--- src/rtl/shift_reg_piso.sv ---
// shift_reg_piso: parallel-in/serial-out shifter, STEP bits per beat, zero-bubble reload.
// Optional serial capture path enabled by defining SHIFT_REG_CAPTURE_EN.
module shift_reg_piso #(
   parameter int WIDTH     = 32,
   parameter int STEP      = 2,
   parameter int MSB_FIRST = 1
) (
   input  logic             clk,
   input  logic             rst_n,
   input  logic [WIDTH-1:0] load_data,
   input  logic             load_valid,
   output logic             load_ready,
   output logic [STEP-1:0]  ser_out,
   output logic             ser_valid,
   input  logic             ser_ready,
   output logic             ser_last,
   input  logic [STEP-1:0]  ser_in,
   output logic [WIDTH-1:0] cap_data,
   output logic             cap_valid
);
   localparam int BEATS = WIDTH / STEP;
   localparam int CW    = $clog2(BEATS + 1);
   typedef enum logic {IDLE, SHIFT} state_t;
   state_t           state, state_nx;
   logic [WIDTH-1:0] sr, sr_nx;
   logic [CW-1:0]    cnt, cnt_nx;
   logic             xfer, acc;
   assign ser_valid  = state == SHIFT;
   assign ser_last   = ser_valid && cnt == CW'(1);
   assign ser_out    = MSB_FIRST != 0 ? sr[WIDTH-1 -: STEP] : sr[STEP-1:0];
   assign load_ready = !ser_valid || (ser_last && ser_ready);
   assign xfer       = ser_valid && ser_ready;
   assign acc        = load_valid && load_ready;
   always_ff @(posedge clk or negedge rst_n)
      if (!rst_n) begin
         state <= IDLE;
         sr    <= '0;
         cnt   <= '0;
      end else begin
         state <= state_nx;
         sr    <= sr_nx;
         cnt   <= cnt_nx;
      end
   // A load on the last beat takes priority so the next word follows with no bubble
   always_comb begin
      state_nx = acc ? SHIFT : xfer ? (ser_last ? IDLE : SHIFT) : state;
      sr_nx    = acc ? load_data : xfer ? (MSB_FIRST != 0 ? sr << STEP : sr >> STEP) : sr;
      cnt_nx   = acc ? CW'(BEATS) : xfer ? cnt - CW'(1) : cnt;
   end
`ifdef SHIFT_REG_CAPTURE_EN
   logic [WIDTH-1:0] cr, cr_in;
   assign cr_in = MSB_FIRST != 0 ? (cr << STEP) | WIDTH'(ser_in)
                                 : (cr >> STEP) | (WIDTH'(ser_in) << (WIDTH - STEP));
   always_ff @(posedge clk or negedge rst_n)
      if (!rst_n) begin
         cr        <= '0;
         cap_data  <= '0;
         cap_valid <= 1'b0;
      end else begin
         cr        <= acc ? '0 : xfer ? cr_in : cr;
         cap_data  <= xfer && ser_last ? cr_in : cap_data;
         cap_valid <= xfer && ser_last;
      end
`else
   logic unused_ser_in;
   assign unused_ser_in = ^ser_in;
   assign cap_data      = '0;
   assign cap_valid     = 1'b0;
`endif
endmodule

--- config.mk ---
export PLATFORM = ihp-sg13g2
export DESIGN_NAME = shift_reg_piso
export DESIGN_NICKNAME = d
export VERILOG_FILES = /design/src/rtl/shift_reg_piso.sv
export SDC_FILE = /design/constraint.sdc
export NUM_CORES = 1
export LEC_CHECK = 0
export BUFFER_PORTS_ARGS = -buffer_cell sg13g2_buf_1
export CORE_AREA = 20 20 94 126
export CTS_CLUSTER_DIAMETER = 40
export DETAILED_ROUTE_END_ITERATION = 10
export DIE_AREA = 0 0 114 146
export PLACE_DENSITY = 0.88
export SLEW_MARGIN = 20
export SYNTH_ARGS = -nofsm -noshare
export SYNTH_HDL_FRONTEND = slang
export SYNTH_SLANG_ARGS = --single-unit
--- constraint.sdc ---
create_clock -name clk -period 2.1 [get_ports clk]
set_input_delay 0 -clock clk [delete_from_list [all_inputs] [get_ports clk]]
set_output_delay 0 -clock clk [all_outputs]
set_load 0.01 [all_outputs]
* After elaboration in Yosys (flattened, before gate mapping)
Index checks and enable logic that the tools add are counted.
Widths: inputs -> output; s select.
** Operators by class
- Equal/unequal tests :: 1
- $add $sub $neg :: 1
- Reduce and logical (&&, ||, !) cells :: 7
- Muxes and demuxes :: 7
** Operator list (count)
- $mux 32 :: 2
- $mux 5 :: 2
- $eq 5x1->1 const B :: 1
- $sub 5x1->5 const B :: 1
- $logic_and 1x1->1 :: 4
- $mux 1 :: 3
- $reduce_bool 2->1 :: 1
- $logic_not 1->1 :: 1
- $logic_or 1x1->1 :: 1
** Storage, ports and cells
- Output and inout bits :: 38
- Input bits :: 38
- Bits in registers :: 38

* Depth between registers and ports, before layout
Gate-level depths: netlist (run 1).
- Word-level depth :: 6
- Depth in mapped cells :: 7
- Gate-level depth less buffers :: 4

* Least setup slack after synthesis (run 1)
Ideal clock, no wire load.
- Path type :: reg2reg
- From :: reg cnt[0]
- To :: reg sr[10]
- Data required time :: 1.984 ns
- Setup time :: 0.116 ns
- Path buffers :: 3
- Cell stages (with the launch flop) :: 8
- Period minus slack after synthesis :: 1.052 ns
- Setup slack :: 1.048 ns
- Data arrival time :: 0.935 ns
- Path through :: dfrbpq_1 -> nor2b_1 -> and4_1 -> buf_2 -> or2_1 -> buf_8 -> buf_8 -> a21o_1
** Between the ends
- Cells in the longest elaborated chain, start to end :: 6
- Elaborated cells between the ends (all ways) :: 7
- Those cells by class :: eq/ne: 1; mux: 1; reduce/logical: 5
** RTL lines
- start, declared :: line 26 : logic [CW-1:0] cnt, cnt_nx;
- start signal, assigned :: line 42 : cnt <= cnt_nx;
- $eq 5x1->1 (*) :: line 29 : assign ser_last = ser_valid && cnt == CW'(1);
- $logic_and 1x1->1 (*) :: line 29
- $logic_and 1x1->1 (*) :: line 31 : assign load_ready = !ser_valid || (ser_last && ser_ready);
- $logic_or 1x1->1 (*) :: line 31
- $logic_and 1x1->1 (*) :: line 33 : assign acc = load_valid && load_ready;
- $mux 32 / $reduce_bool 2->1 (equally long branches)
- end signal, assigned :: line 41 : sr <= sr_nx;
- end, declared :: line 25 : logic [WIDTH-1:0] sr, sr_nx;
Mark *: on every way between the ends. The rest lies on a longest branch, timed or not.
A chain may end at the register's enable or synchronous reset.

* Worst setup path after layout (run 1)
- From :: reg cnt[0]
- To :: reg sr[31]
Same word-level chain as after synthesis.

==> summary.md, run 1 <==
| Metric | Value |
|---|---|
| Reg-to-Reg End | `sr[31]$_DFFE_PN0P_` |
| Most used cell, CP | `buf_1` |
| Grt ovf | `0` |
| Max-fanout violation count | `0` |
| Hold Slack | `approximately 0.059 ns` |
| Avg Cell Area, Syn | `about 14 um2` |
| VDD IR-drop max | `5300 uV` |
| Yosys top cell area share | `45.9%` |
| GRT Total Usage | `just under 7%` |
| CTS clock-pin slew for the worst setup and hold paths | `approximately 0.04 ns` |
| Core Rows | `27` |
| Number of global-route vias before repair | `1995` |
| Placed Cells | `around 330` |
| Root Buffer | `buf_4` |
| Antenna violations before repair | `0` |
| First-pass GRT wire length | `around 13 mm` |
| Reg2Reg Depth | `6` |
| Via density | `5.17` |
| Pre-CTS setup slack | `0.520 ns` |
| Skew final | `0.00418 ns` |
| Share of cells above drive strength 1 | `2.67%` |
| DIE AREA | `~0.017 mm2` |
| Fin crit period | `1.60 ns` |
| Relative slew slack | `between 90% and 100%` |
| Worst Setup Path Type | `reg2reg` |
| CP max-delay cell | `and4_1` |
| XOR/XNOR share of the synthesized area | `roughly 1.1%` |
| CP arrival | `1.70 ns` |
| Synth top area cells | `dfrbpq_1 (46%), a21o_1 (10%), buf_1 (7.7%), o21ai_1 (7.6%), or2_1 (6.9%)` |
| Metal2 WL | `around 4.7 mm` |
| Fin worst setup slack | `around 0.50 ns` |
| # port buffers | `40` |
| Compound-Gate Fraction of Synth Area | `19.3%` |
| Worst slew pin tran | `~0.25 ns` |
| Post-synth cell types | `25` |
| Final hold viol count | `0` |
| Final WL | `around 8 mm` |
| Drt pass-1 iters | `4` |
| Postcts setup bufs | `0` |
| Simple-gate area share of the yosys netlist | `between 15 and 20%` |
| Static Leak | `~190 nW` |
| Worst reg2reg setup slack | `0.50 ns` |
| Cell Area, Placed | `roughly 0.0043 mm2` |
| Sequential element share of the synthesized area | `a little under half` |
| CTS max path bufs | `2` |
| # nets final | `between 400 and 500` |
| Final HPWL DP | `roughly 6.2 mm` |
| Largest net degree at the start of global routing | `9` |
| Worst-path maximum fanout | `8` |
| Die W | `between 100 and 150 um` |
| Fmax | `around 630 MHz` |
| Design area | `0.00498 mm2` |
| Die H | `146 um` |
| Most area-hungry cell type in the Yosys netlist | `dfrbpq_1` |
| Non-Filler Instances | `between 300 and 400` |
| Multi-input logic area | `0.00156 mm2` |
| Avg WL per Cell | `about 22 um` |
| # Taps | `0` |
| Top Ports | `76` |
| Worst-path cell chain | `nor2b_1 -> and4_1 -> or2_1 -> buf_1 -> buf_1 -> a21o_1` |
| Reg area | `~0.0019 mm2` |
| Routed wl Metal4 | `a little under 200 um` |
| Mapped Area | `between 0.004 and 0.005 mm2` |
| Final TNS setup | `0 ns` |
| Antenna Nets Post-Route | `0` |
| Post-synthesis mux area share | `less than 1%` |
| DR vias | `around 1.9k` |
| CTS tree | `done` |
| Slew Limit Fails | `0` |
| CORE AREA | `0.00750 mm2` |
| Final worst path period share | `approximately three quarters` |
| Starting DRT DRC Count | `between 100 and 150` |
| Num Clock Sinks | `38` |
| Area growth, synth to finish | `22.6%` |
| Yosys warning total | `1` |
| Crit path largest cell delay | `around 0.3 ns` |
| RSZ-0062 raised after global routing | `no` |
| Max Used Layer | `Metal4` |
| Status | `finished clean` |
| Required @ worst endpoint | `approximately 2.2 ns` |
| RePlAce Congestion | `around 0.5` |
| Critical Path Start Type | `register` |
| Initial Util | `a little over half` |
| Yosys reg bits | `38` |
| Post-synthesis cell count | `between 200 and 300` |
| Hold Crit Class | `in2async` |
| Nature of the critical path endpoint | `register` |
| DR WL Metal3 | `3.17 mm` |
| CTS H-tree lvls | `3` |
| Top FF cell, synth | `dfrbpq_1` |
| Main combinational cell family by area after synthesis | `compound AO/OA/AOI/OAI gates` |
| Ant. Diodes | `0` |
| Drc violations | `0` |
| Finish-stage setup viols | `0` |
| Clk Latency, worst-skew pair | `approximately 0.22 ns` |
| Num CTS Buffers | `9` |
| PD cells | `471 mW/mm2` |
| Count of maximum capacitance violations | `0` |
| Number of fillers in the final layout | `381` |
| Reg-to-Reg Start | `cnt[0]$_DFFE_PN0P_` |
==> cell families after synthesis <==
group | after synthesis
AND/OR/NAND/NOR | 85
buffers and inverters | 85
AO/OA/AOI/OAI | 73
flip-flops | 38
XOR/XNOR | 3
multiplexers | 1
other | 1
==> metrics by stage <==
stage / total power, mW / utilization, %
CTS: 2.35 / 66.4
global placement: 1.96 / 57.5
finish: 2.34 / 66.4
global route: 2.46 / 66.4
detailed placement: 1.99 / 57.5
floorplan: 1.88 / -
==> worst max-delay path, delay by kind of cell (launching register included) <==
| kind | cells | cell delay, ns |
|---|---|---|
| buffers and inverters | 2 | 0.39 |
| AND/OR/NAND/NOR | 3 | 0.70 |
| flip-flops | 1 | 0.24 |
| AO/OA/AOI/OAI | 1 | 0.14 |
==> Yosys cell counts (all sizes together), types with 2 or more instances <==
cell and n:
a21o 32, a21oi 5, a22oi 2, and2 4
buf 52, dfrbpq 38, inv 33, nand2 37
nor2 4, nor2b 2, nor3 2, o21ai 34
or2 31, xnor2 2
==> sequential cells by signal, indices dropped and copies added (netlist names) <==
signal and count:
sr 32, cnt 5, ser_valid 1
==> per-layer routing <==
layer | GRT usage (%) | up-vias
Metal2 | 19.0 | 856
Metal4 | 0.0844 | 0
Metal1 | - | 1039
Metal5 | 0 | -
Metal3 | 9.75 | 39
==> where the power goes <==
group / switching [mW] / total, mW / internal (mW)
Sequential: 0.101 / 1.46 / 1.36
Clock: 0.164 / 0.324 / 0.160
Combinational: 0.272 / 0.562 / 0.290
Total: 0.537 / 2.34 / 1.81
==> cell usage in the layout (no fill, tap or decap) <==
master and n:
buf_4 9, a22oi_1 2, a21oi_1 5, nor3_2 1
or2_1 31, nor3_1 1, dfrbpq_1 38, and3_1 1
and4_1 1, buf_1 65, tielo 33, nand3_1 1
nand2_1 37, and2_1 4, o21ai_1 34, xor2_1 1
dlygate4sd3_1 32, xnor2_1 2, nor2b_1 2, nand4_1 1
nand2b_1 1, inv_1 35, mux2_1 1, a21o_1 32
nor2_1 4
==> what timing repair did <==
| item | CTS | global route |
|---|---|---|
| hold endpoints to repair | 32 | 0 |
| resized for setup | 0 | 0 |
| hold buffers | 32 | 0 |
==> layout make-up <==
| type | count | share of cell area, % |
|---|---|---|
| repair buffers | 97 | 20.0 |
| inverters | 33 | 3.61 |
| clock inverters | 2 | 0.219 |
| flip-flops and latches | 38 | 37.4 |
| clock buffers | 9 | 2.63 |
| tie cells | 33 | 4.81 |
| multi-input cells | 162 | 31.3 |
==> worst max-delay path by stage <==
stage	slack [ns]	cells after the start	to	from
final	0.50	6	sr[31]$_DFFE_PN0P_	cnt[0]$_DFFE_PN0P_
after global routing	0.40	6	sr[31]$_DFFE_PN0P_	cnt[0]$_DFFE_PN0P_
after CTS	0.49	6	sr[31]$_DFFE_PN0P_	cnt[0]$_DFFE_PN0P_
after detailed placement	0.52	6	sr[31]$_DFFE_PN0P_	cnt[0]$_DFFE_PN0P_
after global placement	0.60	6	sr[24]$_DFFE_PN0P_	cnt[0]$_DFFE_PN0P_
after floorplan	1.05	7	sr[10]$_DFFE_PN0P_	cnt[0]$_DFFE_PN0P_
No activity file was read; power rests on OpenSTA's default activity.
==> run 2: changes to the inputs <==
CORE_AREA = 20 20 95 128   (was 20 20 94 126)
DIE_AREA = 0 0 115 148   (was 0 0 114 146)
PLACE_DENSITY = 0.86   (was 0.88)
clock period = 1.5 ns   (was 2.1 ns; I/O delays follow)
==> summary.md, run 2 (same netlist as run 1, synthesis figures left out) <==
| Metric | Value |
|---|---|
| Status | `finished clean` |
| Drc violations | `0` |
| DR WL Metal3 | `roughly 3.0 mm` |
| Largest register FFs | `32` |
| GRT Total Usage | `under 10%` |
| Reg area | `0.00186 mm2` |
| Total Power | `approximately 3.3 mW` |
| Starting DRT DRC Count | `about 170` |
| Combinational power share | `a little under a quarter` |
| CTS max path bufs | `2` |
| Hold Crit Class | `in2reg` |
| Final TNS setup | `0 ns` |
| Area growth, synth to finish | `24.2%` |
| Worst-path cell chain | `nor2b_1 -> and4_1 -> buf_1 -> buf_1 -> o21ai_1 -> a21o_1` |
| Top Ports | `76` |
| Antenna Nets Post-Route | `0` |
| Critical Path Start Type | `register` |
| Crit path largest cell delay | `about 0.24 ns` |
| # port buffers | `40` |
| CORE AREA | `roughly 0.0076 mm2` |
| First-pass GRT wire length | `~12 mm` |
| Fin crit period | `approximately 1.4 ns` |
| Largest net degree at the start of global routing | `9` |
| Core Rows | `27` |
| Multi-input logic area | `roughly 0.0016 mm2` |
| Share of cells above drive strength 1 | `approximately 3.9%` |
| Final HPWL DP | `just over 6 mm` |
| Design area | `0.00504 mm2` |
| Via density | `5.08` |
| PD cells | `around 650 mW/mm2` |
| Avg WL per Cell | `21.0 um` |
| Count of maximum capacitance violations | `0` |
| Die W | `115 um` |
| Skew final | `around 0.0034 ns` |
| Max-fanout violation count | `0` |
| Share of power burned in registers | `between 60% and 70%` |
| Clk Latency, worst-skew pair | `between 0.2 and 0.25 ns` |
| # Taps | `0` |
| Relative slew slack | `91.2%` |
| Final worst path period share | `between 90% and 100%` |
| CTS tree | `done` |
| CP arrival | `around 1.5 ns` |
| Final WL | `between 7 and 8 mm` |
| Fmax | `approximately 740 MHz` |
| Most frequent cells in the layout | `buf_1 (66), dfrbpq_1 (38), nand2_1 (37)` |
| PostCTS Resize Cnt | `0` |
| CTS clock-pin slew for the worst setup and hold paths | `about 0.04 ns` |
| Initial Util | `between 50 and 60%` |
| Switching fraction of total power | `a little under a quarter` |
| VDD IR-drop max | `about 7400 uV` |
| Antenna violations before repair | `0` |
| Metal2 WL | `between 4 and 5 mm` |
| Nature of the critical path endpoint | `register` |
| Number of fillers in the final layout | `roughly 380` |
| Commonest non-fill, non-tap cell in the layout | `buf_1` |
| DR vias | `1931` |
| Largest Register | `sr` |
| Worst slew pin tran | `approximately 0.22 ns` |
| Static Leak | `approximately 190 nW` |
| DIE AREA | `between 0.015 and 0.02 mm2` |
| Required @ worst endpoint | `approximately 1.6 ns` |
| CP max-delay cell | `dfrbpq_1` |
| Routed wl Metal4 | `between 150 and 200 um` |
| Power Internal | `roughly 2.5 mW` |
| Worst Setup Path Type | `reg2reg` |
| Die H | `about 150 um` |
| # nets final | `418` |
| Sw Pwr | `around 0.75 mW` |
| Root Buffer | `buf_4` |
| Num Clock Sinks | `38` |
| CTS H-tree lvls | `3` |
| Ant. Diodes | `0` |
| Most used cell, CP | `buf_1` |
| Cell Area, Placed | `roughly 0.0044 mm2` |
| Worst-path maximum fanout | `8` |
| Slew Limit Fails | `0` |
| Finish-stage setup viols | `0` |
| RSZ-0062 raised after global routing | `no` |
| RePlAce Congestion | `a little over 0.5` |
| Final hold viol count | `0` |
| Clock power share | `between 10% and 20%` |
| Drt pass-1 iters | `4` |
| Number of global-route vias before repair | `1991` |
| Num CTS Buffers | `9` |
| Grt ovf | `0` |
## run 2: per-stage QoR
step	setup WS (ns)	cells	hold slack, ns	util, %
detailed placement	0.186	337	0.185	57.7
global route	0.0488	380	0.0516	66.4
CTS	0.162	380	0.0485	66.4
finish	0.144	380	0.0582	66.4
floorplan	0.448	318	0.0970	-
global placement	0.196	337	0.184	57.7
## run 2: final timing paths
check                              startpoint                 end  slack (ns)  cells after the start
hold reg to reg            cnt[2]$_DFFE_PN0P_  cnt[2]$_DFFE_PN0P_        0.34                      2
setup / recovery           cnt[0]$_DFFE_PN0P_  sr[19]$_DFFE_PN0P_        0.14                      6
setup reg to reg           cnt[0]$_DFFE_PN0P_  sr[19]$_DFFE_PN0P_        0.14                      6
hold / removal                     load_valid  cnt[4]$_DFFE_PN0P_        0.06                      3
min in group asynchronous               rst_n   sr[3]$_DFFE_PN0P_        0.13                      1
max in group asynchronous               rst_n  sr[19]$_DFFE_PN0P_        0.95                      3
## run 2: final cells by class
type                       count  share of cell area [%]
clock inverter                 2                   0.216
clock buffer                   9                    2.59
sequential                    38                    36.9
timing repair buffer         103                    21.1
tie                           33                    4.75
inverter                      33                    3.56
multi-input combinational    162                    30.9
## run 2: repair_timing
item / CTS / global route
hold buffers: 32 / 0
hold endpoints to repair: 32 / 0
setup buffers: 0 / 0
## run 2: critical path, delay by kind of cell (launching register included)
family / cells / cell delay (ns)
flip-flops: 1 / 0.24
buffers and inverters: 2 / 0.38
AO/OA/AOI/OAI: 2 / 0.25
AND/OR/NAND/NOR: 2 / 0.37
## run 2: layer usage
metal	part of all wire (%)	vias up	GRT usage, %
Metal5	0	-	0
Metal4	1.9	0	0
Metal3	37	34	8.46
Metal1	-	1053	-
Metal2	61	844	19.7
## run 2: power by group through the flow
stage          Sequential (mW)  Clock [mW]  Combinational [mW]
6_report                  2.05       0.457               0.790
5_1_grt                   2.07       0.505               0.890
4_1_cts                   2.04       0.469               0.787
3_5_place_dp              2.06           0               0.732
3_3_place_gp              2.05           0               0.701
2_1_floorplan             2.02           0               0.611
==> run 3: changes to the inputs <==
CORE_AREA = 20 20 109 112   (was 20 20 95 128)
DIE_AREA = 0 0 129 132   (was 0 0 115 148)
HOLD_SLACK_MARGIN = 0.08   (was unset)
==> summary.md, run 3 (same netlist as run 1, synthesis figures left out) <==
| Metric | Value |
|---|---|
| Final worst path period share | `~89%` |
| RePlAce Congestion | `just under 0.5` |
| # nets final | `415` |
| Reg2Reg Depth | `5` |
| Final TNS setup | `0 ns` |
| Grt ovf | `0` |
| Area growth, synth to finish | `24.4%` |
| Sw Pwr | `~0.75 mW` |
| DIE AREA | `about 0.017 mm2` |
| Worst reg2reg setup slack | `about 0.17 ns` |
| Hold path endpoint | `sr[9]$_DFFE_PN0P_` |
| Via density | `slightly above 5` |
| Commonest non-fill, non-tap cell in the layout | `buf_1` |
| Clk Latency, worst-skew pair | `between 0.2 and 0.25 ns` |
| CORE AREA | `roughly 0.0077 mm2` |
| Largest register FFs | `32` |
| PostCTS Resize Cnt | `0` |
| CTS tree | `done` |
| Nature of the critical path endpoint | `register` |
| Hold depth | `3` |
| Design area | `~0.0050 mm2` |
| CTS clock-pin slew for the worst setup and hold paths | `roughly 0.040 ns` |
| Combinational power share | `between 20% and 30%` |
| Fmax | `around 750 MHz` |
| Power Internal | `between 2 and 3 mW` |
| Worst Setup Path Type | `reg2reg` |
| CP max-delay cell | `and4_1` |
| Die H | `about 130 um` |
| Total Power | `about 3.3 mW` |
| Final WL | `approximately 8 mm` |
| Final HPWL DP | `a little under 6 mm` |
| Largest net degree at the start of global routing | `9` |
| Count of maximum capacitance violations | `0` |
| Static Leak | `just under 200 nW` |
| Finished Core Util | `65.4%` |
| CP arrival | `~1.4 ns` |
| Status | `finished clean` |
| Top Ports | `76` |
| Core Rows | `23` |
| PD cells | `between 600 and 700 mW/mm2` |
| Switching fraction of total power | `22.9%` |
| Initial Util | `~53%` |
| Share of power burned in registers | `between 60% and 70%` |
| Antenna violations before repair | `0` |
| First-pass GRT wire length | `12.8 mm` |
| Hold Crit Class | `in2reg` |
| CTS max path bufs | `2` |
| Relative slew slack | `about nine tenths` |
| Most frequent cells in the layout | `buf_1 (59), dfrbpq_1 (38), nand2_1 (37)` |
| Launch point of the worst path | `cnt[0]$_DFFE_PN0P_` |
| Pre-CTS setup slack | `between 0.2 and 0.25 ns` |
| Largest Register | `sr` |
| Avg WL per Cell | `approximately 21 um` |
| Fin worst setup slack | `0.170 ns` |
| GRT Total Usage | `roughly 6.8%` |
| Critical Path Start Type | `register` |
| Final hold viol count | `0` |
| Finish-stage setup viols | `0` |
| Num Clock Sinks | `38` |
| Skew final | `between 0.005 and 0.006 ns` |
| Starting DRT DRC Count | `roughly 80` |
| Clock power share | `about 14%` |
| RSZ-0062 raised after global routing | `no` |
| DR vias | `roughly 1.9k` |
| VDD IR-drop max | `around 6000 uV` |
| Cell Area, Placed | `0.00434 mm2` |
| Number of global-route vias before repair | `between 2k and 2.5k` |
| Drc violations | `0` |
| Max-fanout violation count | `0` |
| Root Buffer | `buf_4` |
| Number of fillers in the final layout | `about 390` |
| Reg area | `0.00186 mm2` |
| Antenna Nets Post-Route | `0` |
| Reg-to-Reg Start | `cnt[0]$_DFFE_PN0P_` |
| # port buffers | `40` |
| Crit path largest cell delay | `about 0.29 ns` |
| Required @ worst endpoint | `between 1.5 and 2 ns` |
| CTS H-tree lvls | `3` |
| Die W | `around 130 um` |
| Drt pass-1 iters | `4` |
| Fin crit period | `between 1 and 1.5 ns` |
| Share of cells above drive strength 1 | `between 4 and 5%` |
| Num CTS Buffers | `9` |
| Ant. Diodes | `0` |
| Worst-path cell chain | `nor2b_1 -> and4_1 -> or2_1 -> buf_1 -> a21o_1` |
| Worst slew pin tran | `~0.25 ns` |
| Min-delay src | `load_data[9]` |
| Postcts setup bufs | `0` |
| Reg-to-Reg End | `sr[15]$_DFFE_PN0P_` |
| Slew Limit Fails | `0` |
| # Taps | `0` |
| Worst-path maximum fanout | `8` |
| Multi-input logic area | `0.00156 mm2` |
==> run 3: cell types whose count changed in the layout (fill, tap and decap cells not counted) <==
cell	change
dlygate4sd3_1	+3
buf_1	-7
buf_2	+1
==> run 3: power by group through the flow <==
stage / sequential (mW) / combinational [mW] / clock [mW]
after floorplan: 2.02 / 0.611 / 0
after global placement: 2.05 / 0.696 / 0
after detailed placement: 2.06 / 0.720 / 0
after CTS: 2.04 / 0.781 / 0.467
after global routing: 2.07 / 0.899 / 0.507
final: 2.04 / 0.792 / 0.456
==> run 3: worst max path at each step <==
stage,endpoint,cells past startpoint
6_report,sr[15]$_DFFE_PN0P_,5
5_1_grt,sr[13]$_DFFE_PN0P_,5
4_1_cts,sr[15]$_DFFE_PN0P_,5
3_5_place_dp,sr[4]$_DFFE_PN0P_,5
3_3_place_gp,sr[16]$_DFFE_PN0P_,5
2_1_floorplan,sr[10]$_DFFE_PN0P_,7
==> run 3: layout make-up <==
| cell class | instances | share of cell area, % |
|---|---|---|
| clock buffers | 9 | 2.59 |
| clock inverters | 2 | 0.216 |
| inverters | 33 | 3.56 |
| multi-input cells | 162 | 30.9 |
| flip-flops and latches | 38 | 36.9 |
| tie cells | 33 | 4.74 |
| repair buffers | 100 | 21.2 |
==> run 3: what timing repair did <==
action | in CTS | in global routing
setup endpoints to repair | 0 | 0
hold buffers | 35 | 0
hold endpoints to repair | 37 | 0
==> run 3: stage by stage <==
step | hold slack, ns | std cells
after global routing | 0.310 | 377
final | 0.327 | 377
after global placement | 0.182 | 331
after CTS | 0.317 | 377
after detailed placement | 0.184 | 331
after floorplan | 0.0970 | 318
==> run 3: critical path: cells and delay by family, from the launching register on <==
family | cells | cell delay [ns]
buf+inv | 1 | 0.19
simple gates | 3 | 0.63
flops | 1 | 0.24
compound gates | 1 | 0.15
==> run 3: metal layers <==
layer,track usage [%],routed length [um],up-vias
Metal4,0,112,0
Metal1,-,-,1049
Metal3,10.4,3370,28
Metal5,0,0,-
Metal2,17.4,4520,821
